This run uses the IHP SG13G2 PDK with a modified .lib file. The gates' delay, capacitance and power values were changed, so the results differ from those of the original IHP SG13G2. The other PDK files (.lef, .gds, wire RC) are unchanged.

`config.mk`:
```
export PLATFORM = ihp-sg13g2
export DESIGN_NAME = multi_debouncer
export DESIGN_NICKNAME = d
export VERILOG_FILES = /design/src/rtl/debounce_pkg.sv /design/src/rtl/debounce_channel.sv /design/src/rtl/multi_debouncer.sv
export SDC_FILE = /design/constraint.sdc
export NUM_CORES = 1
export LEC_CHECK = 0
export BUFFER_PORTS_ARGS = -buffer_cell sg13g2_buf_2
export CORE_ASPECT_RATIO = 0.75
export CORE_UTILIZATION = 39
export CTS_CLUSTER_SIZE = 5
export DETAILED_ROUTE_END_ITERATION = 10
export GPL_ROUTABILITY_DRIVEN = 0
export GPL_TIMING_DRIVEN = 1
export LIB_FILES = /design/modified/sg13g2_stdcell_typ_1p20V_25C.lib
export SLEW_MARGIN = 20
export SYNTH_ARGS = -nofsm -noshare
export SYNTH_HDL_FRONTEND = slang
export SYNTH_SLANG_ARGS = --single-unit
```
`constraint.sdc`:
```
create_clock -name clk -period 3.5 [get_ports clk]
set_input_delay 0.35 -clock clk [delete_from_list [all_inputs] [get_ports clk]]
set_output_delay 0.35 -clock clk [all_outputs]
set_load 0.02 [all_outputs]
```
`src/rtl/debounce_pkg.sv`:
```
// -----------------------------------------------------------------------------
// debounce_pkg
// Shared definitions for the multi-channel switch debouncer.
//   dbc_state_e    : per-channel qualification state (encoding is fixed so
//                    the state can be decoded directly by software or debug)
//   is_wait_state  : true while a channel is qualifying a change
// -----------------------------------------------------------------------------
package debounce_pkg;

  typedef enum logic [1:0] {
    ST_IDLE         = 2'd0,
    ST_PRESS_WAIT   = 2'd1,
    ST_PRESSED      = 2'd2,
    ST_RELEASE_WAIT = 2'd3
  } dbc_state_e;

  function automatic logic is_wait_state(input dbc_state_e s);
    return (s == ST_PRESS_WAIT) || (s == ST_RELEASE_WAIT);
  endfunction

  function automatic logic is_level_state(input dbc_state_e s);
    return (s == ST_PRESSED) || (s == ST_RELEASE_WAIT);
  endfunction

endpackage

```
`src/rtl/debounce_channel.sv`:
```
// -----------------------------------------------------------------------------
// debounce_channel
// One debounced input: 2-flop synchroniser, polarity normalisation,
// qualification FSM with a stability counter, and registered outputs.
//
// state        | meaning
// -------------+---------------------------------------------------------
// IDLE         | released, waiting for a pressed sample
// PRESS_WAIT   | counting consecutive pressed samples
// PRESSED      | press accepted, waiting for a released sample
// RELEASE_WAIT | counting consecutive released samples
//
// Ports
//   clk             : clock
//   reset           : synchronous, active-high
//   raw_i           : asynchronous raw switch level
//   level_o         : registered debounced level, 1 = pressed
//   press_pulse_o   : one-cycle strobe on accepted press
//   release_pulse_o : one-cycle strobe on accepted release
//   wait_d_o        : next state is a WAIT state (feeds the registered busy)
// -----------------------------------------------------------------------------
module debounce_channel
  import debounce_pkg::*;
#(
  parameter int STABLE_CYCLES = 8,
  parameter int ACTIVE_LOW    = 1,
  parameter int CNT_W         = 3
) (
  input  logic clk,
  input  logic reset,
  input  logic raw_i,
  output logic level_o,
  output logic press_pulse_o,
  output logic release_pulse_o,
  output logic wait_d_o
);

  // Synchroniser resets to the raw level that means "not pressed", so a
  // channel never sees a phantom press coming out of reset.
  localparam logic             INACTIVE_RAW = (ACTIVE_LOW != 0) ? 1'b1 : 1'b0;
  localparam logic [CNT_W-1:0] CNT_LAST     = CNT_W'(STABLE_CYCLES - 1);
  localparam logic [CNT_W-1:0] CNT_ONE      = CNT_W'(1);

  logic             sync1_q, sync2_q;
  logic             pressed;
  dbc_state_e       state_q, state_d;
  logic [CNT_W-1:0] cnt_q, cnt_d;
  logic             level_q, press_q, release_q;

  assign pressed = (ACTIVE_LOW != 0) ? ~sync2_q : sync2_q;

  always_comb begin
    state_d = state_q;
    cnt_d   = cnt_q;
    unique case (state_q)
      ST_IDLE: begin
        if (pressed) begin
          state_d = ST_PRESS_WAIT;
          cnt_d   = '0;
        end
      end
      ST_PRESS_WAIT: begin
        if (!pressed) begin
          state_d = ST_IDLE;
          cnt_d   = '0;
        end else if (cnt_q == CNT_LAST) begin
          state_d = ST_PRESSED;
          cnt_d   = '0;
        end else begin
          cnt_d = cnt_q + CNT_ONE;
        end
      end
      ST_PRESSED: begin
        if (!pressed) begin
          state_d = ST_RELEASE_WAIT;
          cnt_d   = '0;
        end
      end
      ST_RELEASE_WAIT: begin
        if (pressed) begin
          state_d = ST_PRESSED;
          cnt_d   = '0;
        end else if (cnt_q == CNT_LAST) begin
          state_d = ST_IDLE;
          cnt_d   = '0;
        end else begin
          cnt_d = cnt_q + CNT_ONE;
        end
      end
      default: begin
        state_d = ST_IDLE;
        cnt_d   = '0;
      end
    endcase
  end

  // Outputs are registered from the next state so level_o moves on the same
  // edge as the accepting transition, and the strobes line up with it.
  always_ff @(posedge clk) begin
    if (reset) begin
      sync1_q   <= INACTIVE_RAW;
      sync2_q   <= INACTIVE_RAW;
      state_q   <= ST_IDLE;
      cnt_q     <= '0;
      level_q   <= 1'b0;
      press_q   <= 1'b0;
      release_q <= 1'b0;
    end else begin
      sync1_q   <= raw_i;
      sync2_q   <= sync1_q;
      state_q   <= state_d;
      cnt_q     <= cnt_d;
      level_q   <= is_level_state(state_d);
      press_q   <= (state_q == ST_PRESS_WAIT) && (state_d == ST_PRESSED);
      release_q <= (state_q == ST_RELEASE_WAIT) && (state_d == ST_IDLE);
    end
  end

  assign level_o         = level_q;
  assign press_pulse_o   = press_q;
  assign release_pulse_o = release_q;
  assign wait_d_o        = is_wait_state(state_d);

endmodule

```
`src/rtl/multi_debouncer.sv`:
```
// -----------------------------------------------------------------------------
// multi_debouncer
// N_CH independent switch debouncers with a shared busy indication.
//
// Ports
//   clk           : clock, all state on rising edge
//   reset         : synchronous, active-high
//   raw_in        : asynchronous bouncing switch inputs
//   level_out     : debounced pressed state per channel, 1 = pressed
//   press_pulse   : one-cycle strobe per channel on accepted press
//   release_pulse : one-cycle strobe per channel on accepted release
//   busy          : registered, high while any channel is qualifying
// -----------------------------------------------------------------------------
module multi_debouncer
  import debounce_pkg::*;
#(
  parameter int N_CH          = 4,
  parameter int STABLE_CYCLES = 8,
  parameter int ACTIVE_LOW    = 1
) (
  input  logic            clk,
  input  logic            reset,
  input  logic [N_CH-1:0] raw_in,
  output logic [N_CH-1:0] level_out,
  output logic [N_CH-1:0] press_pulse,
  output logic [N_CH-1:0] release_pulse,
  output logic            busy
);

  localparam int CNT_W = $clog2(STABLE_CYCLES);

  logic [N_CH-1:0] wait_d;
  logic            busy_q;

  for (genvar g = 0; g < N_CH; g++) begin : g_ch
    debounce_channel #(
      .STABLE_CYCLES (STABLE_CYCLES),
      .ACTIVE_LOW    (ACTIVE_LOW),
      .CNT_W         (CNT_W)
    ) u_ch (
      .clk             (clk),
      .reset           (reset),
      .raw_i           (raw_in[g]),
      .level_o         (level_out[g]),
      .press_pulse_o   (press_pulse[g]),
      .release_pulse_o (release_pulse[g]),
      .wait_d_o        (wait_d[g])
    );
  end

  // OR of next-state WAIT flags, registered: busy tracks the channel state
  // registers exactly and is glitch-free at the output.
  always_ff @(posedge clk) begin
    if (reset) begin
      busy_q <= 1'b0;
    end else begin
      busy_q <= |wait_d;
    end
  end

  assign busy = busy_q;

endmodule
```
`ihp-sg13g2_excerpts/config.mk`:
```
# From ihp-sg13g2/config.mk (excerpt)
# A value set with ?= is a default, which the design's own settings replace.
export DONT_USE_CELLS += \
sg13g2_lgcp_1 \
sg13g2_sighold \
sg13g2_slgcp_1 \
sg13g2_dfrbp_2
export IO_PLACER_V ?= Metal2
export IO_PLACER_H ?= Metal3
export MIN_ROUTING_LAYER    ?= Metal2
export MAX_ROUTING_LAYER    ?= Metal5
```
`ihp-sg13g2_excerpts/tech.lef`:
```
# From ihp-sg13g2/lef/sg13g2_tech.lef (excerpt)
LAYER Metal1
  TYPE ROUTING ;
  DIRECTION HORIZONTAL ;
  PITCH 0.42 ;
  WIDTH 0.16 ;
END Metal1
LAYER Metal2
  TYPE ROUTING ;
  DIRECTION VERTICAL ;
  PITCH 0.48 ;
  WIDTH 0.20 ;
END Metal2
LAYER Metal3
  TYPE ROUTING ;
  DIRECTION HORIZONTAL ;
  PITCH 0.42 ;
  WIDTH 0.20 ;
END Metal3
LAYER Metal4
  TYPE ROUTING ;
  DIRECTION VERTICAL ;
  PITCH 0.48 ;
  WIDTH 0.20 ;
END Metal4
LAYER Metal5
  TYPE ROUTING ;
  DIRECTION HORIZONTAL ;
  PITCH 0.42 ;
  WIDTH 0.20 ;
END Metal5
# From ihp-sg13g2/lef/sg13g2_stdcell.lef (excerpt)
SITE CoreSite
  CLASS CORE ;
  SIZE 0.48 BY 3.78 ;
END CoreSite
```
`ihp-sg13g2_excerpts/setRC.tcl`:
```
# From ihp-sg13g2/setRC.tcl (excerpt)
# Resistance in kohm and capacitance in pF, per um of wire. Final timing uses extracted values instead.
set_layer_rc -layer Metal2 -resistance 2.53519E-03 -capacitance 1.69121E-04
set_layer_rc -layer Metal3 -resistance 1.54329E-03 -capacitance 1.82832E-04
set_layer_rc -layer Metal4 -resistance 6.31424E-04 -capacitance 1.66454E-04
set_layer_rc -layer Metal5 -resistance 6.84051E-04 -capacitance 8.57431E-05
set_wire_rc -signal -resistance 2.07259E-03 -capacitance 1.73072E-04
set_wire_rc -clock -resistance 2.48603E-03 -capacitance 1.44812E-04
```
`ihp-sg13g2_excerpts/modified/cells.lib`:
```
/* modified .lib: these are not the original PDK's values */
/* An excerpt, not the whole library; the values are the modified ones that the flow read. It holds,
   for a selection of cell families, the type with the most instances after synthesis (run 1). It
   also covers part of the worst setup path after synthesis (run 1). Some of that path's arcs have
   their delay table, with only the index points near the path's slews and loads. Further tables are
   examples, with their first few index points only. Other cells, attributes and tables are omitted.
   */
/* /design/modified/sg13g2_stdcell_typ_1p20V_25C.lib (modified) */
library (sg13g2_stdcell_typ_1p20V_25C) {
  delay_model : table_lookup;
  capacitive_load_unit (1,pf);
  leakage_power_unit : "1pW";
  time_unit : "1ns";
  voltage_unit : "1V";
  input_threshold_pct_fall : 50;
  input_threshold_pct_rise : 50;
  nom_voltage : 1.2;
  output_threshold_pct_fall : 50;
  output_threshold_pct_rise : 50;
  slew_lower_threshold_pct_fall : 20;
  slew_lower_threshold_pct_rise : 20;
  slew_upper_threshold_pct_fall : 80;
  slew_upper_threshold_pct_rise : 80;
  power_lut_template (POWER_7x7ds1) {
    variable_1 : input_transition_time;
    variable_2 : total_output_net_capacitance;
  }
  lu_table_template (TIMING_DELAY_7x7ds1) {
    variable_1 : input_net_transition;
    variable_2 : total_output_net_capacitance;
  }
  power_lut_template (passive_POWER_7x1ds1) {
    variable_1 : input_transition_time;
  }
  cell (sg13g2_a21oi_1) {
    area : 9.072;
    cell_leakage_power : 56.0937;
    pin (Y) {
      direction : "output";
      function : "!((A1*A2)+B1)";
      max_capacitance : 0.3;
      timing () {
        related_pin : "A1";
        timing_sense : negative_unate;
        timing_type : combinational;
        cell_rise (TIMING_DELAY_7x7ds1) {
          index_1 ("0.0186, 0.0966, 0.174");
          index_2 ("0.001, 0.0234");
          values ( \
            "0.0759945, 0.289499", \
            "0.117689, 0.342082", \
            "0.140513, 0.386292" \
          );
        }
      }
      internal_power () {
        related_pin : "B1";
        rise_power (POWER_7x7ds1) {
          index_1 ("0.0186, 0.0966, 0.174");
          index_2 ("0.001, 0.0234");
          values ( \
            "0.00233707, 0.00280336", \
            "0.00227512, 0.00254401", \
            "0.0024356, 0.00246423" \
          );
        }
      }
    }
    pin (A1) {
      direction : "input";
      capacitance : 0.00301392;
    }
    pin (A2) {
      direction : "input";
      capacitance : 0.00304949;
    }
    pin (B1) {
      direction : "input";
      capacitance : 0.00287829;
    }
  }
  cell (sg13g2_and2_1) {
    area : 9.072;
    cell_leakage_power : 67.4289;
    pin (X) {
      direction : "output";
      function : "(A*B)";
      max_capacitance : 0.3;
      timing () {
        related_pin : "A";
        timing_sense : positive_unate;
        timing_type : combinational;
        cell_rise (TIMING_DELAY_7x7ds1) {
          index_1 ("0.0186, 0.0966");
          index_2 ("0.001, 0.0234, 0.039");
          values ( \
            "0.103424, 0.210728, 0.278905", \
            "0.15364, 0.262462, 0.33052" \
          );
        }
      }
    }
    pin (A) {
      direction : "input";
      capacitance : 0.00274596;
    }
    pin (B) {
      direction : "input";
      capacitance : 0.00273901;
    }
  }
  cell (sg13g2_buf_1) {
    area : 7.2576;
    cell_leakage_power : 52.9522;
    pin (X) {
      direction : "output";
      function : "A";
      max_capacitance : 0.3;
      timing () {
        related_pin : "A";
        timing_sense : positive_unate;
        timing_type : combinational;
        cell_rise (TIMING_DELAY_7x7ds1) {
          index_1 ("0.0186, 0.0966");
          index_2 ("0.001, 0.0234, 0.039");
          values ( \
            "0.0830005, 0.192576, 0.265348", \
            "0.138567, 0.249211, 0.322101" \
          );
        }
      }
    }
    pin (A) {
      direction : "input";
      capacitance : 0.00217285;
    }
  }
  cell (sg13g2_dfrbpq_1) {
    area : 48.9888;
    cell_leakage_power : 433.939;
    pin (Q) {
      direction : "output";
      function : "IQ";
      max_capacitance : 0.3;
      timing () {
        related_pin : "CLK";
        timing_sense : non_unate;
        timing_type : rising_edge;
        cell_rise (TIMING_DELAY_7x7ds1) {
          index_1 ("0.0186, 0.0966");
          index_2 ("0.001, 0.0234, 0.039");
          values ( \
            "0.168817, 0.23928, 0.286062", \
            "0.209394, 0.280478, 0.327385" \
          );
        }
      }
    }
    pin (CLK) {
      direction : "input";
      capacitance : 0.00357289;
      internal_power () {
        rise_power (passive_POWER_7x1ds1) {
          index_1 ("0.0186, 0.0966");
          values ( \
            "0.0121515, 0.0117266" \
          );
        }
      }
    }
    pin (D) {
      direction : "input";
      capacitance : 0.00183131;
    }
    pin (RESET_B) {
      direction : "input";
      capacitance : 0.00656179;
    }
    ff (IQ,IQN) {
      clear : "RESET_B'";
      clocked_on : "CLK";
      next_state : "D";
    }
  }
  cell (sg13g2_nand2_1) {
    area : 7.2576;
    cell_leakage_power : 57.6844;
    pin (Y) {
      direction : "output";
      function : "!(A*B)";
      max_capacitance : 0.3;
    }
    pin (A) {
      direction : "input";
      capacitance : 0.00288593;
    }
    pin (B) {
      direction : "input";
      capacitance : 0.00297812;
    }
  }
  cell (sg13g2_nand2_2) {
    area : 10.8864;
    pin (Y) {
      direction : "output";
      function : "!(A*B)";
      max_capacitance : 0.6;
      timing () {
        related_pin : "B";
        timing_sense : negative_unate;
        timing_type : combinational;
        cell_rise (TIMING_DELAY_7x7ds1) {
          index_1 ("0.3294, 0.6408");
          index_2 ("0.001, 0.0468");
          values ( \
            "0.143671, 0.411274", \
            "0.179629, 0.557237" \
          );
        }
      }
    }
    pin (A) {
      direction : "input";
      capacitance : 0.00559162;
    }
    pin (B) {
      direction : "input";
      capacitance : 0.00571313;
    }
  }
  cell (sg13g2_nand4_1) {
    area : 10.8864;
    pin (Y) {
      direction : "output";
      function : "!(A*B*C*D)";
      max_capacitance : 0.3;
      timing () {
        related_pin : "B";
        timing_sense : negative_unate;
        timing_type : combinational;
        cell_fall (TIMING_DELAY_7x7ds1) {
          index_1 ("0.0186, 0.0966");
          index_2 ("0.001, 0.0234");
          values ( \
            "0.131763, 0.461016", \
            "0.179643, 0.520266" \
          );
        }
      }
      timing () {
        related_pin : "D";
        timing_sense : negative_unate;
        timing_type : combinational;
        cell_fall (TIMING_DELAY_7x7ds1) {
          index_1 ("0.0966, 0.174");
          index_2 ("0.001, 0.0234, 0.039");
          values ( \
            "0.201269, 0.536472, 0.763856", \
            "0.234025, 0.579857, 0.808235" \
          );
        }
      }
    }
    pin (A) {
      direction : "input";
      capacitance : 0.00287103;
    }
    pin (B) {
      direction : "input";
      capacitance : 0.00301034;
    }
    pin (C) {
      direction : "input";
      capacitance : 0.00302907;
    }
    pin (D) {
      direction : "input";
      capacitance : 0.00299934;
    }
  }
  cell (sg13g2_nor2_1) {
    area : 7.2576;
    cell_leakage_power : 35.6571;
    pin (Y) {
      direction : "output";
      function : "!(A+B)";
      max_capacitance : 0.3;
      internal_power () {
        related_pin : "B";
        rise_power (POWER_7x7ds1) {
          index_1 ("0.0186, 0.0966, 0.174");
          index_2 ("0.001, 0.0234");
          values ( \
            "0.00188939, 0.00224278", \
            "0.00181883, 0.00202853", \
            "0.00194916, 0.00200982" \
          );
        }
      }
    }
    pin (A) {
      direction : "input";
      capacitance : 0.00285824;
    }
    pin (B) {
      direction : "input";
      capacitance : 0.00274392;
    }
  }
  cell (sg13g2_nor2b_1) {
    area : 9.072;
    pin (Y) {
      direction : "output";
      function : "!(A+!B_N)";
      max_capacitance : 0.3;
      timing () {
        related_pin : "B_N";
        timing_sense : positive_unate;
        timing_type : combinational;
        cell_fall (TIMING_DELAY_7x7ds1) {
          index_1 ("0.0966, 0.174");
          index_2 ("0.001, 0.0234, 0.039");
          values ( \
            "0.111712, 0.178469, 0.220908", \
            "0.136795, 0.204739, 0.247259" \
          );
        }
      }
    }
    pin (A) {
      direction : "input";
      capacitance : 0.00274807;
    }
    pin (B_N) {
      direction : "input";
      capacitance : 0.00212997;
    }
  }
  cell (sg13g2_o21ai_1) {
    area : 9.072;
    cell_leakage_power : 62.0536;
    pin (Y) {
      direction : "output";
      function : "!((A1+A2)*B1)";
      max_capacitance : 0.3;
      timing () {
        related_pin : "A1";
        timing_sense : negative_unate;
        timing_type : combinational;
        cell_rise (TIMING_DELAY_7x7ds1) {
          index_1 ("0.0186, 0.0966, 0.174");
          index_2 ("0.001, 0.0234, 0.039");
          values ( \
            "0.0701836, 0.234808, 0.347533", \
            "0.100116, 0.268834, 0.381856", \
            "0.119578, 0.297953, 0.411389" \
          );
        }
      }
    }
    pin (A1) {
      direction : "input";
      capacitance : 0.00357384;
    }
    pin (A2) {
      direction : "input";
      capacitance : 0.00354104;
    }
    pin (B1) {
      direction : "input";
      capacitance : 0.00340221;
    }
  }
  cell (sg13g2_or2_1) {
    area : 9.072;
    cell_leakage_power : 58.5964;
    pin (X) {
      direction : "output";
      function : "(A+B)";
      max_capacitance : 0.3;
      timing () {
        related_pin : "A";
        timing_sense : positive_unate;
        timing_type : combinational;
        cell_rise (TIMING_DELAY_7x7ds1) {
          index_1 ("0.0186, 0.0966, 0.174");
          index_2 ("0.001, 0.0234");
          values ( \
            "0.0901867, 0.195746", \
            "0.149649, 0.256045", \
            "0.187995, 0.295782" \
          );
        }
      }
    }
    pin (A) {
      direction : "input";
      capacitance : 0.00261688;
    }
    pin (B) {
      direction : "input";
      capacitance : 0.00243495;
    }
  }
  cell (sg13g2_tiehi) {
    area : 7.2576;
    cell_leakage_power : 23.2264;
    pin (L_HI) {
      direction : "output";
      function : "1";
    }
  }
  cell (sg13g2_xnor2_1) {
    area : 14.5152;
    cell_leakage_power : 136.337;
    pin (Y) {
      direction : "output";
      function : "!(A^B)";
      max_capacitance : 0.3;
      timing () {
        related_pin : "A";
        timing_sense : non_unate;
        timing_type : combinational;
        cell_rise (TIMING_DELAY_7x7ds1) {
          index_1 ("0.0186, 0.0966");
          index_2 ("0.001, 0.0234, 0.039");
          values ( \
            "0.0587478, 0.201328, 0.298455", \
            "0.0884928, 0.23607, 0.333589" \
          );
        }
      }
    }
    pin (A) {
      direction : "input";
      capacitance : 0.0059591;
    }
    pin (B) {
      direction : "input";
      capacitance : 0.00539361;
    }
  }
}
```
(results with the modified .lib)
# Cells and area after synthesis (run 1), for the excerpt's cell types

Instances and area:

| cell type                    | number | total area (µm²) |
|---|---|---|
| dfrbpq_1                     | 37     | 1812.6 |
| nor2_1                       | 24     | 174.2 |
| a21oi_1                      | 16     | 145.2 |
| buf_1                        | 16     | 116.1 |
| and2_1                       | 12     | 108.9 |
| nand2_1                      | 12     | 87.1 |
| o21ai_1                      | 8      | 72.6 |
| or2_1                        | 8      | 72.6 |
| nand4_1                      | 5      | 54.4 |
| nor2b_1                      | 5      | 45.4 |
| xnor2_1                      | 4      | 58.1 |
| nand2_2                      | 4      | 43.5 |
| tiehi                        | 1      | 7.3 |
| types not in the excerpt (3) | 12     | 130.6 |
| all cells                    | 164    | 2928.4 |

# Worst setup path after synthesis (run 1), arc by arc

OpenSTA, ideal clock, no wires.

Kind: flip-flop to flip-flop
Launch clock arrival: 0.0000 ns

Arcs:

| cell type | timing arc | edge in and out | slew at the input (ns) | fanout | output load (pF) | arc delay (ns) |
|---|---|---|---|---|---|---|
| dfrbpq_1  | CLK->Q     | rise->rise      | 0.0000                 | 5      | 0.0150           | 0.2029 |
| nand4_1   | B->Y       | rise->fall      | 0.0764                 | 5      | 0.0166           | 0.4020 |
| nand2_2   | B->Y       | fall->rise      | 0.3979                 | 2      | 0.0059           | 0.1830 |
| nand4_1   | D->Y       | rise->fall      | 0.1514                 | 1      | 0.0021           | 0.2413 |
| nor2b_1   | B_N->Y     | fall->fall      | 0.1531                 | 1      | 0.0018           | 0.1326 |

Arrival time: 1.1619 ns
Required time: 3.3594 ns
Path slack: 2.1976 ns

(results with the modified .lib)
==> summary.md, run 1 <==
| Metric | Value |
|---|---|
| Outcome | finished, final reports clean |
| Final net count | roughly 220 |
| Metal4 Wirelength | ~20 um |
| Final setup viols | 0 |
| Final Hold Vio Count | 0 |
| CP top delay family | simple AND/OR/NAND/NOR gates |
| Metal2 WL | about 2000 um |
| Mapped Cells | around 160 |
| Clk root buf | buf_4 |
| Clock latency on the worst-skew pair | roughly 0.42 ns |
| CP startpoint kind | register |
| Crit-path slowest cell | nand4_1 |
| Hold Path Class | input port to register |
| Die Y | 110 um |
| Vias post-DR | approximately 1.1k |
| CP peak stage delay | between 0.5 and 0.6 ns |
| Site row count | 19 |
| I/O Buffers | 18 |
| Clock Path Buffers | 2 |
| # hold bufs at CTS | 0 |
| R2R Path End | busy |
| H-tree depth | 3 |
| Reg-to-Reg Start | g_ch[2].u_ch.cnt_q[0] |
| RSZ-0062 raised after global routing | false |
| R2R cell count | 4 |
| DR pass1 iterations | 4 |
| HP Start | raw_in[0] |
| Max Fclk | ~650 MHz |
| Hold Path Sink | g_ch[0].u_ch.sync1_q |
| Arr. time, crit path | roughly 1.8 ns |
| Netlist cell types | 16 |
| Post-DP HPWL | about 2700 um |
| Max-fanout violation count | 0 |
| Total CTS buffers | 9 |
| Routed WL | roughly 3700 um |
| Critical path class | register to register |
| Final setup TNS | 0 ns |
| Leakage | between 100 and 150 nW |
| Core Box Area | around 7000 um2 |
| Setup bufs post-CTS | 0 |
| CTS tree | built |
| Grt total ovfl | 0 |
| Die area | 14900 um2 |
| Seq cells post-synth | 37 |
| Tap Count | 0 |
| Global-route wire length before repair | a little under 6000 um |
| Hold path cells | 2 |
| ANT cells | 0 |
| Die width | 135 um |
| I/O Pins | 19 |
| CP Buf/Inv Count | 0 |
| Clk slew on worst S/H paths | 0.08 ns |
| Syn avg cell area | 17.9 um2 |
| Max Cap Violations | 0 |
| PD cells | 246 nW/um2 |
| Via-to-Cell Ratio | roughly 5.1 |
| Ratio of cells with drive above 1 in the final layout | between 15 and 20% |
| Tot GR Track Use | 3.76% |
| Pin count of the biggest net entering global routing | 9 |
| Routed wire per std cell | 16.7 um |
| Worst endpoint required time | between 3 and 4 ns |
| Worst path most repeated cell | nand4_1 |
| Synth Warn # | 1 |
| Post-CTS sizing | 0 |
| ANT nets after route | 0 |
| Most frequent cells in the layout | dfrbpq_1, tiehi, nor2_1 |
| CP endpoint kind | register |
| Initial Util | between 40 and 50% |
| Fill cells | ~430 |
| DR WL Metal3 | between 1500 and 2000 um |
| Clk sinks | 37 |
| Layout overhead on the synthesized area | 17.7% |
| Max VDD drop | between 1.5 and 2 mV |
| Top Layer Used | Metal4 |
| Clock skew | roughly 0.012 ns |
| Register area share after synthesis | around three fifths |
| Maximum fanout along the worst path | 5 |
| Reg2reg setup slack | about 2.0 ns |
| Tcrit/Tclk final | a little over two fifths |
| Max-slew violation count | 0 |
| Mapped Area | approximately 2900 um2 |
| CP Cell Sequence | nand4_1 > nand2_2 > nand4_1 > nor2b_1 |
| Vias in the first global route | roughly 1.1k |
| Worst Tran Pin Value | 0.544 ns |
| Post-route core utilization | roughly half |
| Initial antenna violation count | 0 |
| Max_slew headroom | about four fifths |
| DRC viols | 0 |
| 1st-iter DRT viols | 44 |
| Fin crit period | 1.53 ns |
[power by group]
part           total (mW)  internal (mW)  switching (mW)
registers           0.622          0.620         0.00238
clock network       0.207         0.0981           0.109
logic              0.0191        0.00524          0.0139
[Yosys cell counts]
cell	number	area, um2
dfrbpq_1	37	1810
nor2_1	24	174
a21oi_1	16	145
buf_1	16	116
and2_1	12	109
nand2_1	12	87.1
o21ai_1	8	72.6
or2_1	8	72.6
nand4_1	5	54.4
nor2b_1	5	45.4
nand2_2	4	43.5
nand3b_1	4	50.8
nor3_1	4	36.3
nor4_1	4	43.5
xnor2_1	4	58.1
tiehi	1	7.26
[through the flow]
step | worst slack [ns] | power (mW) | area, um2 | hold WS [ns] | cells
4_1_cts | 1.94 | 0.855 | 3450 | 0.169 | 219
6_report | 1.97 | 0.849 | 3450 | 0.186 | 219
5_1_grt | 1.87 | 0.875 | 3450 | 0.149 | 219
3_5_place_dp | 1.96 | 0.655 | 3270 | 0.329 | 207
3_3_place_gp | 2.03 | 0.655 | 3270 | 0.326 | 207
2_1_floorplan | 2.20 | 0.650 | 3190 | 0.316 | 200
[sequential cells by signal (all words and copies together) (netlist names)]
| register | count |
|---|---|
| g_ch.u_ch.cnt_q | 12 |
| g_ch.u_ch.sync1_q | 4 |
| g_ch.u_ch.level_o | 4 |
| busy | 1 |
| g_ch.u_ch.press_pulse_o | 4 |
| g_ch.u_ch.sync2_q | 4 |
| g_ch.u_ch.release_pulse_o | 4 |
| g_ch.u_ch.state_q | 4 |
[cells by family after synthesis]
logic type,Yosys count,share of synthesized area (%)
and+or+nand+nor,82,24.5
DFF,37,61.9
AOI/OAI and AO/OA,24,7.43
buffers and inverters,16,3.97
xor gates and xnor gates,4,1.98
other,1,0.248
[layout make-up]
class	count	area [um2]	share of cell area, %
Sequential cell	37	1810	52.6
Multi-Input combinational cell	110	992	28.8
Clock buffer	12	174	5.05
Tie cell	37	269	7.79
Timing Repair Buffer	23	200	5.79
[worst reg2reg max path, stage delays in order, from the launching register on]
cell and delay, ns:
dfrbpq_1 0.26, nand4_1 0.54, nand2_2 0.22, nand4_1 0.26, nor2b_1 0.14
[how the worst max path moves through the flow]
stage,startpoint,to,depth (start not counted)
final,g_ch[2].u_ch.cnt_q[0],busy,4
after global routing,g_ch[2].u_ch.cnt_q[1],busy,4
after CTS,g_ch[2].u_ch.cnt_q[0],busy,4
after detailed placement,g_ch[2].u_ch.cnt_q[0],busy,4
after global placement,g_ch[0].u_ch.cnt_q[0],busy,4
after floorplan,g_ch[1].u_ch.cnt_q[0],busy,4
[metal layers]
layer,vias up,track usage (%)
Metal5,-,0
Metal4,0,0
Metal3,10,6.29
Metal2,459,9.01
Metal1,637,-
No activity file was read; power rests on OpenSTA's default activity.
==> inputs of run 2 (changes only) <==
==> constraint.sdc (replaced) <==
create_clock -name clk -period 1.6 [get_ports clk]
set_input_delay 0.16 -clock clk [delete_from_list [all_inputs] [get_ports clk]]
set_output_delay 0.16 -clock clk [all_outputs]
set_load 0.02 [all_outputs]
(results with the modified .lib)
==> run 2 against run 1 <==
  * First-iteration DRC count grew 25%
  * Register-to-register slack lost 1.7 ns
  * Count of clock-buffer cells in the layout is the same
  * Flip-flop and latch count is the same
  * Die area is the same
  * Cell count grew 4.1%
  * Routed wire length grew 2.9%
  * Hold slack lost 0.14 ns
  * Sequential share of layout area shrank 1.5 points
  * Non-clock buffer count grew 9
  * Total power grew 120%
==> summary.md, run 2 (synthesis results as in run 1) <==
| Metric | Value |
|---|---|
| Total CTS buffers | 9 (unchanged) |
| DR pass1 iterations | 4 (unchanged) |
| Tcrit/Tclk final | 82.4% (+39 points) |
| Tap Count | 0 (unchanged) |
| Grt total ovfl | 0 (unchanged) |
| H-tree depth | 3 (unchanged) |
| DR WL Metal3 | 1740 um (+3.3%) |
| Die area | 14900 um2 (unchanged) |
| Fin crit period | 1.32 ns (-0.210 ns) |
| Hold Path Class | input port to register |
| Clock skew | 0.00659 ns (-0.00525 ns) |
| Pin count of the biggest net entering global routing | 9 (unchanged) |
| Fin cells | 228 (+4.1%) |
| Vias post-DR | 1122 (+1.4%) |
| ANT cells | 0 (unchanged) |
| Site row count | 19 (unchanged) |
| Global-route wire length before repair | 6340 um (+6.5%) |
| Critical path class | register to register |
| Initial Util | 41.0% (unchanged) |
| 1st-iter DRT viols | 55 (+25%) |
| CP top delay family | simple AND/OR/NAND/NOR gates |
| Max-fanout violation count | 0 (unchanged) |
| CP Buf/Inv Count | 1 (+1) |
| Max-slew violation count | 0 (unchanged) |
| Final net count | 233 (+4.0%) |
| Max Cap Violations | 0 (unchanged) |
| Vias in the first global route | 1143 (+8.4%) |
| Worst endpoint required time | 1.88 ns (-1.91 ns) |
| Via-to-Cell Ratio | 4.92 (-2.6%) |
| PD cells | 524 nW/um2 (+110%) |
| Clock latency on the worst-skew pair | 0.41 ns (about the same) |
| CTS tree | built |
| Ratio of cells with drive above 1 in the final layout | 14.9% (-0.61 points) |
| I/O Pins | 19 (unchanged) |
| Routed wire per std cell | 16.5 um (-1.1%) |
| Worst path most repeated cell | nor2_1 |
| Arr. time, crit path | 1.60 ns (-0.22 ns) |
| Post-route cell area | 3550 um2 (+2.9%) |
| Most frequent cells in the layout | dfrbpq_1, tiehi, nor2_1 |
| Metal4 Wirelength | 14 um (-30%) |
| Clk root buf | buf_4 |
| Worst Tran Pin Value | 0.348 ns (-0.196 ns) |
| DRC viols | 0 (unchanged) |
| Die width | 135 um (unchanged) |
| Final setup viols | 0 (unchanged) |
| Clk sinks | 37 (unchanged) |
| Tot GR Track Use | 3.97% (+0.21 points) |
| Crit-path slowest cell | nand4_1 |
| Routed WL | 3770 um (+2.9%) |
| CP endpoint kind | register |
| Cell Area, Placed | 3310 um2 (+1.1%) |
| Layout overhead on the synthesized area | 21.2% |
| Fill cells | 415 (-3.3%) |
| Die Y | 110 um (unchanged) |
| I/O Buffers | 18 (unchanged) |
| Largest register by flop count | g_ch.u_ch.cnt_q |
| Final setup TNS | 0 ns (unchanged) |
| Max VDD drop | 7.25 mV (+360%) |
| Number of flip-flops in the largest register | 12 (unchanged) |
| Outcome | finished, final reports clean |
| Top Layer Used | Metal4 |
| Clk slew on worst S/H paths | 0.08 ns (about the same) |
| Clock Path Buffers | 2 (unchanged) |
| Post-Place Cells | 212 (+2.4%) |
| Core Box Area | 7140 um2 (unchanged) |
| CP Cell Sequence | nand4_1 > buf_1 > nor2_1 > a21oi_1 > nor2_1 |
| Max_slew headroom | 86.1% (+7.8 points) |
| Initial antenna violation count | 0 (unchanged) |
| Final Hold Vio Count | 0 (unchanged) |
| RSZ-0062 raised after global routing | false |
| CP startpoint kind | register |
| Metal2 WL | 2010 um (+2.9%) |
| Maximum fanout along the worst path | 4 (-1) |
| CP peak stage delay | 0.39 ns (-0.15 ns) |
| Post-DP HPWL | 2830 um (+5.2%) |
| ANT nets after route | 0 (unchanged) |
| Leakage | 106 nW (-1.3%) |
| Max Fclk | 758 MHz (+16%) |
| Post-route core utilization | 49.7% (+1.4 points) |
[run 2: final cells by class]
cell class / count / area [um2] / share of cell area (%)
multi-input combinational: 110 / 992 / 28.0
clock buffer: 12 / 174 / 4.91
tie: 37 / 269 / 7.57
timing repair buffer: 32 / 301 / 8.49
sequential: 37 / 1810 / 51.1
[run 2: worst paths after layout]
| path | from | to | slack [ns] | cells after the start |
|---|---|---|---|---|
| setup / recovery | g_ch[3].u_ch.state_q[0] | g_ch[3].u_ch.level_o | 0.28 | 5 |
| setup reg to reg | g_ch[3].u_ch.state_q[0] | g_ch[3].u_ch.level_o | 0.28 | 5 |
| hold / removal | reset | g_ch[0].u_ch.cnt_q[1] | 0.04 | 2 |
| hold reg to reg | g_ch[2].u_ch.sync2_q | g_ch[2].u_ch.press_pulse_o | 0.36 | 1 |
[run 2: metal layers]
layer / vias to the layer above / global-route usage, %
Metal5: - / 0
Metal4: 0 / 0
Metal3: 8 / 6.31
Metal2: 453 / 9.94
Metal1: 661 / -
[run 2: worst reg2reg max path, stage delays in order (launching register included)]
cell and delay [ns]:
dfrbpq_1 0.25, nand4_1 0.39, buf_1 0.30, nor2_1 0.10
a21oi_1 0.07, nor2_1 0.08
[run 2: what timing repair did]
| item | in CTS | in global routing |
|---|---|---|
| resized for setup | 0 | 0 |
| endpoints found under the hold margin | 4 | 0 |
| setup buffers | 0 | 0 |
| hold buffers | 4 | 0 |
[run 2: stage by stage]
step	hold WS, ns	power, mW	setup WS [ns]
floorplan	0.303	1.42	0.298
global placement	0.328	1.43	0.355
detailed placement	0.334	1.43	0.310
CTS	0.0469	1.88	0.276
global route	0.0291	1.93	0.139
finish	0.0433	1.86	0.281
[run 2: report_power, final]
group | internal (mW) | switching [mW] | total [mW]
clock network | 0.215 | 0.234 | 0.448
logic | 0.0158 | 0.0323 | 0.0482
registers | 1.36 | 0.00519 | 1.36
==> inputs of run 3 (changes only) <==
==> constraint.sdc (replaced) <==
create_clock -name clk -period 1.2 [get_ports clk]
set_input_delay 0.12 -clock clk [delete_from_list [all_inputs] [get_ports clk]]
set_output_delay 0.12 -clock clk [all_outputs]
set_load 0.02 [all_outputs]
(results with the modified .lib)
==> run 3 against run 2 <==
  * Flip-flop and latch count unchanged
  * Routed wire length is 9.0% higher
  * Critical endpoint unchanged
  * Total power is 37% higher
  * Critical path type unchanged
==> summary.md, run 3 (synthesis results as in run 1) <==
| Metric | Value |
|---|---|
| Psw | 380 uW (+40%) |
| Leakage | 100 nW (-5.0%) |
| Fill cells | 390 (-6.0%) |
| Final setup viols | 0 (unchanged) |
| Comb pwr share | 3.2% (+0.6 points) |
| H-tree depth | 3 (unchanged) |
| Post-route core utilization | 55.4% (+5.6 points) |
| Total CTS buffers | 9 (unchanged) |
| Vias post-DR | 1221 (+8.8%) |
| Setup slack after placement | -0.00755 ns (-0.318 ns) |
| Arr. time, crit path | 1.46 ns (-0.14 ns) |
| Final net count | 257 (+10%) |
| Grt total ovfl | 0 (unchanged) |
| Ratio of cells with drive above 1 in the final layout | 25.0% (+10 points) |
| 1st-iter DRT viols | 36 (-35%) |
| Maximum fanout along the worst path | 4 (unchanged) |
| Core Box Area | 7140 um2 (unchanged) |
| Worst endpoint required time | 1.47 ns (-0.41 ns) |
| Sw Share | 15.0% (+0.37 points) |
| Int Power | 2.16 mW (+36%) |
| Setup WS post-layout | 0.0106 ns (-0.271 ns) |
| CP startpoint kind | register |
| Max-fanout violation count | 0 (unchanged) |
| Clock skew | 0.0125 ns (+0.00595 ns) |
| Most frequent cells in the layout | tiehi, buf_1, nor2_1 |
| Tcrit/Tclk final | 99.1% (+17 points) |
| Max Fclk | 841 MHz (+11%) |
| Max-slew violation count | 0 (unchanged) |
| Site row count | 19 (unchanged) |
| Via-to-Cell Ratio | 4.77 (-3.1%) |
| Max VDD drop | 3.20 mV (-56%) |
| Die area | 14900 um2 (unchanged) |
| Initial Util | 41.0% (unchanged) |
| Register share of total power | 71.6% (-1.7 points) |
| Layout overhead on the synthesized area | 34.9% |
| CTS tree | built |
| Pin count of the biggest net entering global routing | 9 (unchanged) |
| PD cells | 643 nW/um2 (+23%) |
| Global-route wire length before repair | 6820 um (+7.5%) |
| CP endpoint kind | register |
| I/O Buffers | 18 (unchanged) |
| Clk sinks | 37 (unchanged) |
| Initial antenna violation count | 0 (unchanged) |
| Multi-input gate area | 1020 um2 (+2.9%) |
| Max Cap Violations | 0 (unchanged) |
| Post-DP HPWL | 3010 um (+6.5%) |
| Routed WL | 4110 um (+9.0%) |
| Tap Count | 0 (unchanged) |
| DR pass1 iterations | 4 (unchanged) |
| Clock latency on the worst-skew pair | 0.42 ns (about the same) |
| Commonest non-fill, non-tap cell in the layout | tiehi |
| Final Hold Vio Count | 0 (unchanged) |
| Hold Path Class | input port to register |
| RSZ-0062 raised after global routing | true |
| Fin crit period | 1.19 ns (-0.129 ns) |
| ANT nets after route | 0 (unchanged) |
| ANT cells | 0 (unchanged) |
| DRC viols | 0 (unchanged) |
| Critical path class | register to register |
| Largest register by flop count | g_ch.u_ch.cnt_q |
| Vias in the first global route | 1205 (+5.4%) |
| Outcome | finished, final reports clean |
| Worst Tran Pin Value | 0.266 ns (-0.0813 ns) |
| Tot GR Track Use | 4.29% (+0.32 points) |
| Part of the power in the clock network | 25.2% (+1.1 points) |
| FF/Latch Area | 1840 um2 (+1.6%) |
| Routed wire per std cell | 16.1 um (-2.9%) |
| I/O Pins | 19 (unchanged) |
| Die width | 135 um (unchanged) |
| Number of flip-flops in the largest register | 12 (unchanged) |
| Max_slew headroom | 89.4% (+3.2 points) |
| Clk slew on worst S/H paths | 0.07 ns (about the same) |
| Die Y | 110 um (unchanged) |
| Clock Path Buffers | 2 (unchanged) |
| Clk root buf | buf_4 |
## run 3: changes by cell type in the layout (fill, tap and decap cells not counted), moves of 2 or more
cell | before | now
dfrbpq_1 | 37 | 21
buf_8 | 0 | 8
buf_1 | 10 | 28
dfrbpq_2 | 0 | 16
nor2_1 | 24 | 22
nor2_2 | 0 | 2
## run 3: timing repair
item | CTS | global route
pin swaps | 3 | 13
resized for setup | 10 | 21
hold buffers | 5 | 0
endpoints found under the setup margin | 5 | 19
setup buffers | 0 | 7
hold endpoints to repair | 5 | 0
## run 3: path summary, 6_finish.rpt
kind                                            start                          to  slack [ns]  cells after the start
worst min-delay path                            reset        g_ch[3].u_ch.sync1_q        0.09                      2
worst max-delay path            g_ch[3].u_ch.cnt_q[1]        g_ch[3].u_ch.level_o        0.01                      5
worst min register to register   g_ch[1].u_ch.sync2_q  g_ch[1].u_ch.press_pulse_o        0.32                      1
worst max register to register  g_ch[3].u_ch.cnt_q[1]        g_ch[3].u_ch.level_o        0.01                      5
## run 3: critical path, stage by stage, from the launching register on
cell      delay, ns
dfrbpq_2       0.23
nand4_1        0.29
buf_2          0.28
nor2_2         0.09
a21oi_1        0.08
nor2_1         0.09
## run 3: through the flow
stage	hold slack, ns	power (mW)	setup TNS, ns	instances	cell area [um2]
2_1_floorplan	0.263	1.90	-0.0582	200	3190
3_3_place_gp	0.333	1.92	0	228	3480
3_5_place_dp	0.328	1.92	-0.00755	228	3480
4_1_cts	0.0740	2.56	0	249	3810
5_1_grt	0.0651	2.64	-0.538	256	3950
6_report	0.0878	2.54	0	256	3950
## run 3: final cells by class
class                   count  area share [%]
repair buffers             56            15.6
tie cells                  37            6.80
flip-flops and latches     37            46.6
clock buffers              16            5.14
multi-input cells         110            25.8
## run 3: routing by layer
| metal | vias to the layer above | part of all wire [%] | routed length, um | global-route usage (%) |
|---|---|---|---|---|
| Metal1 | 710 | - | - | - |
| Metal2 | 493 | 55 | 2240 | 10.4 |
| Metal3 | 18 | 44 | 1790 | 7.04 |
| Metal4 | 0 | 1.7 | 71 | 0.0929 |
| Metal5 | - | 0 | 0 | 0 |
## run 3: power by group through the flow
stage	combinational (mW)	clock (mW)	sequential, mW
finish	0.0810	0.641	1.82
CTS	0.0777	0.669	1.81
global route	0.0933	0.737	1.81
global placement	0.0695	0	1.85
floorplan	0.0410	0	1.85
detailed placement	0.0697	0	1.85
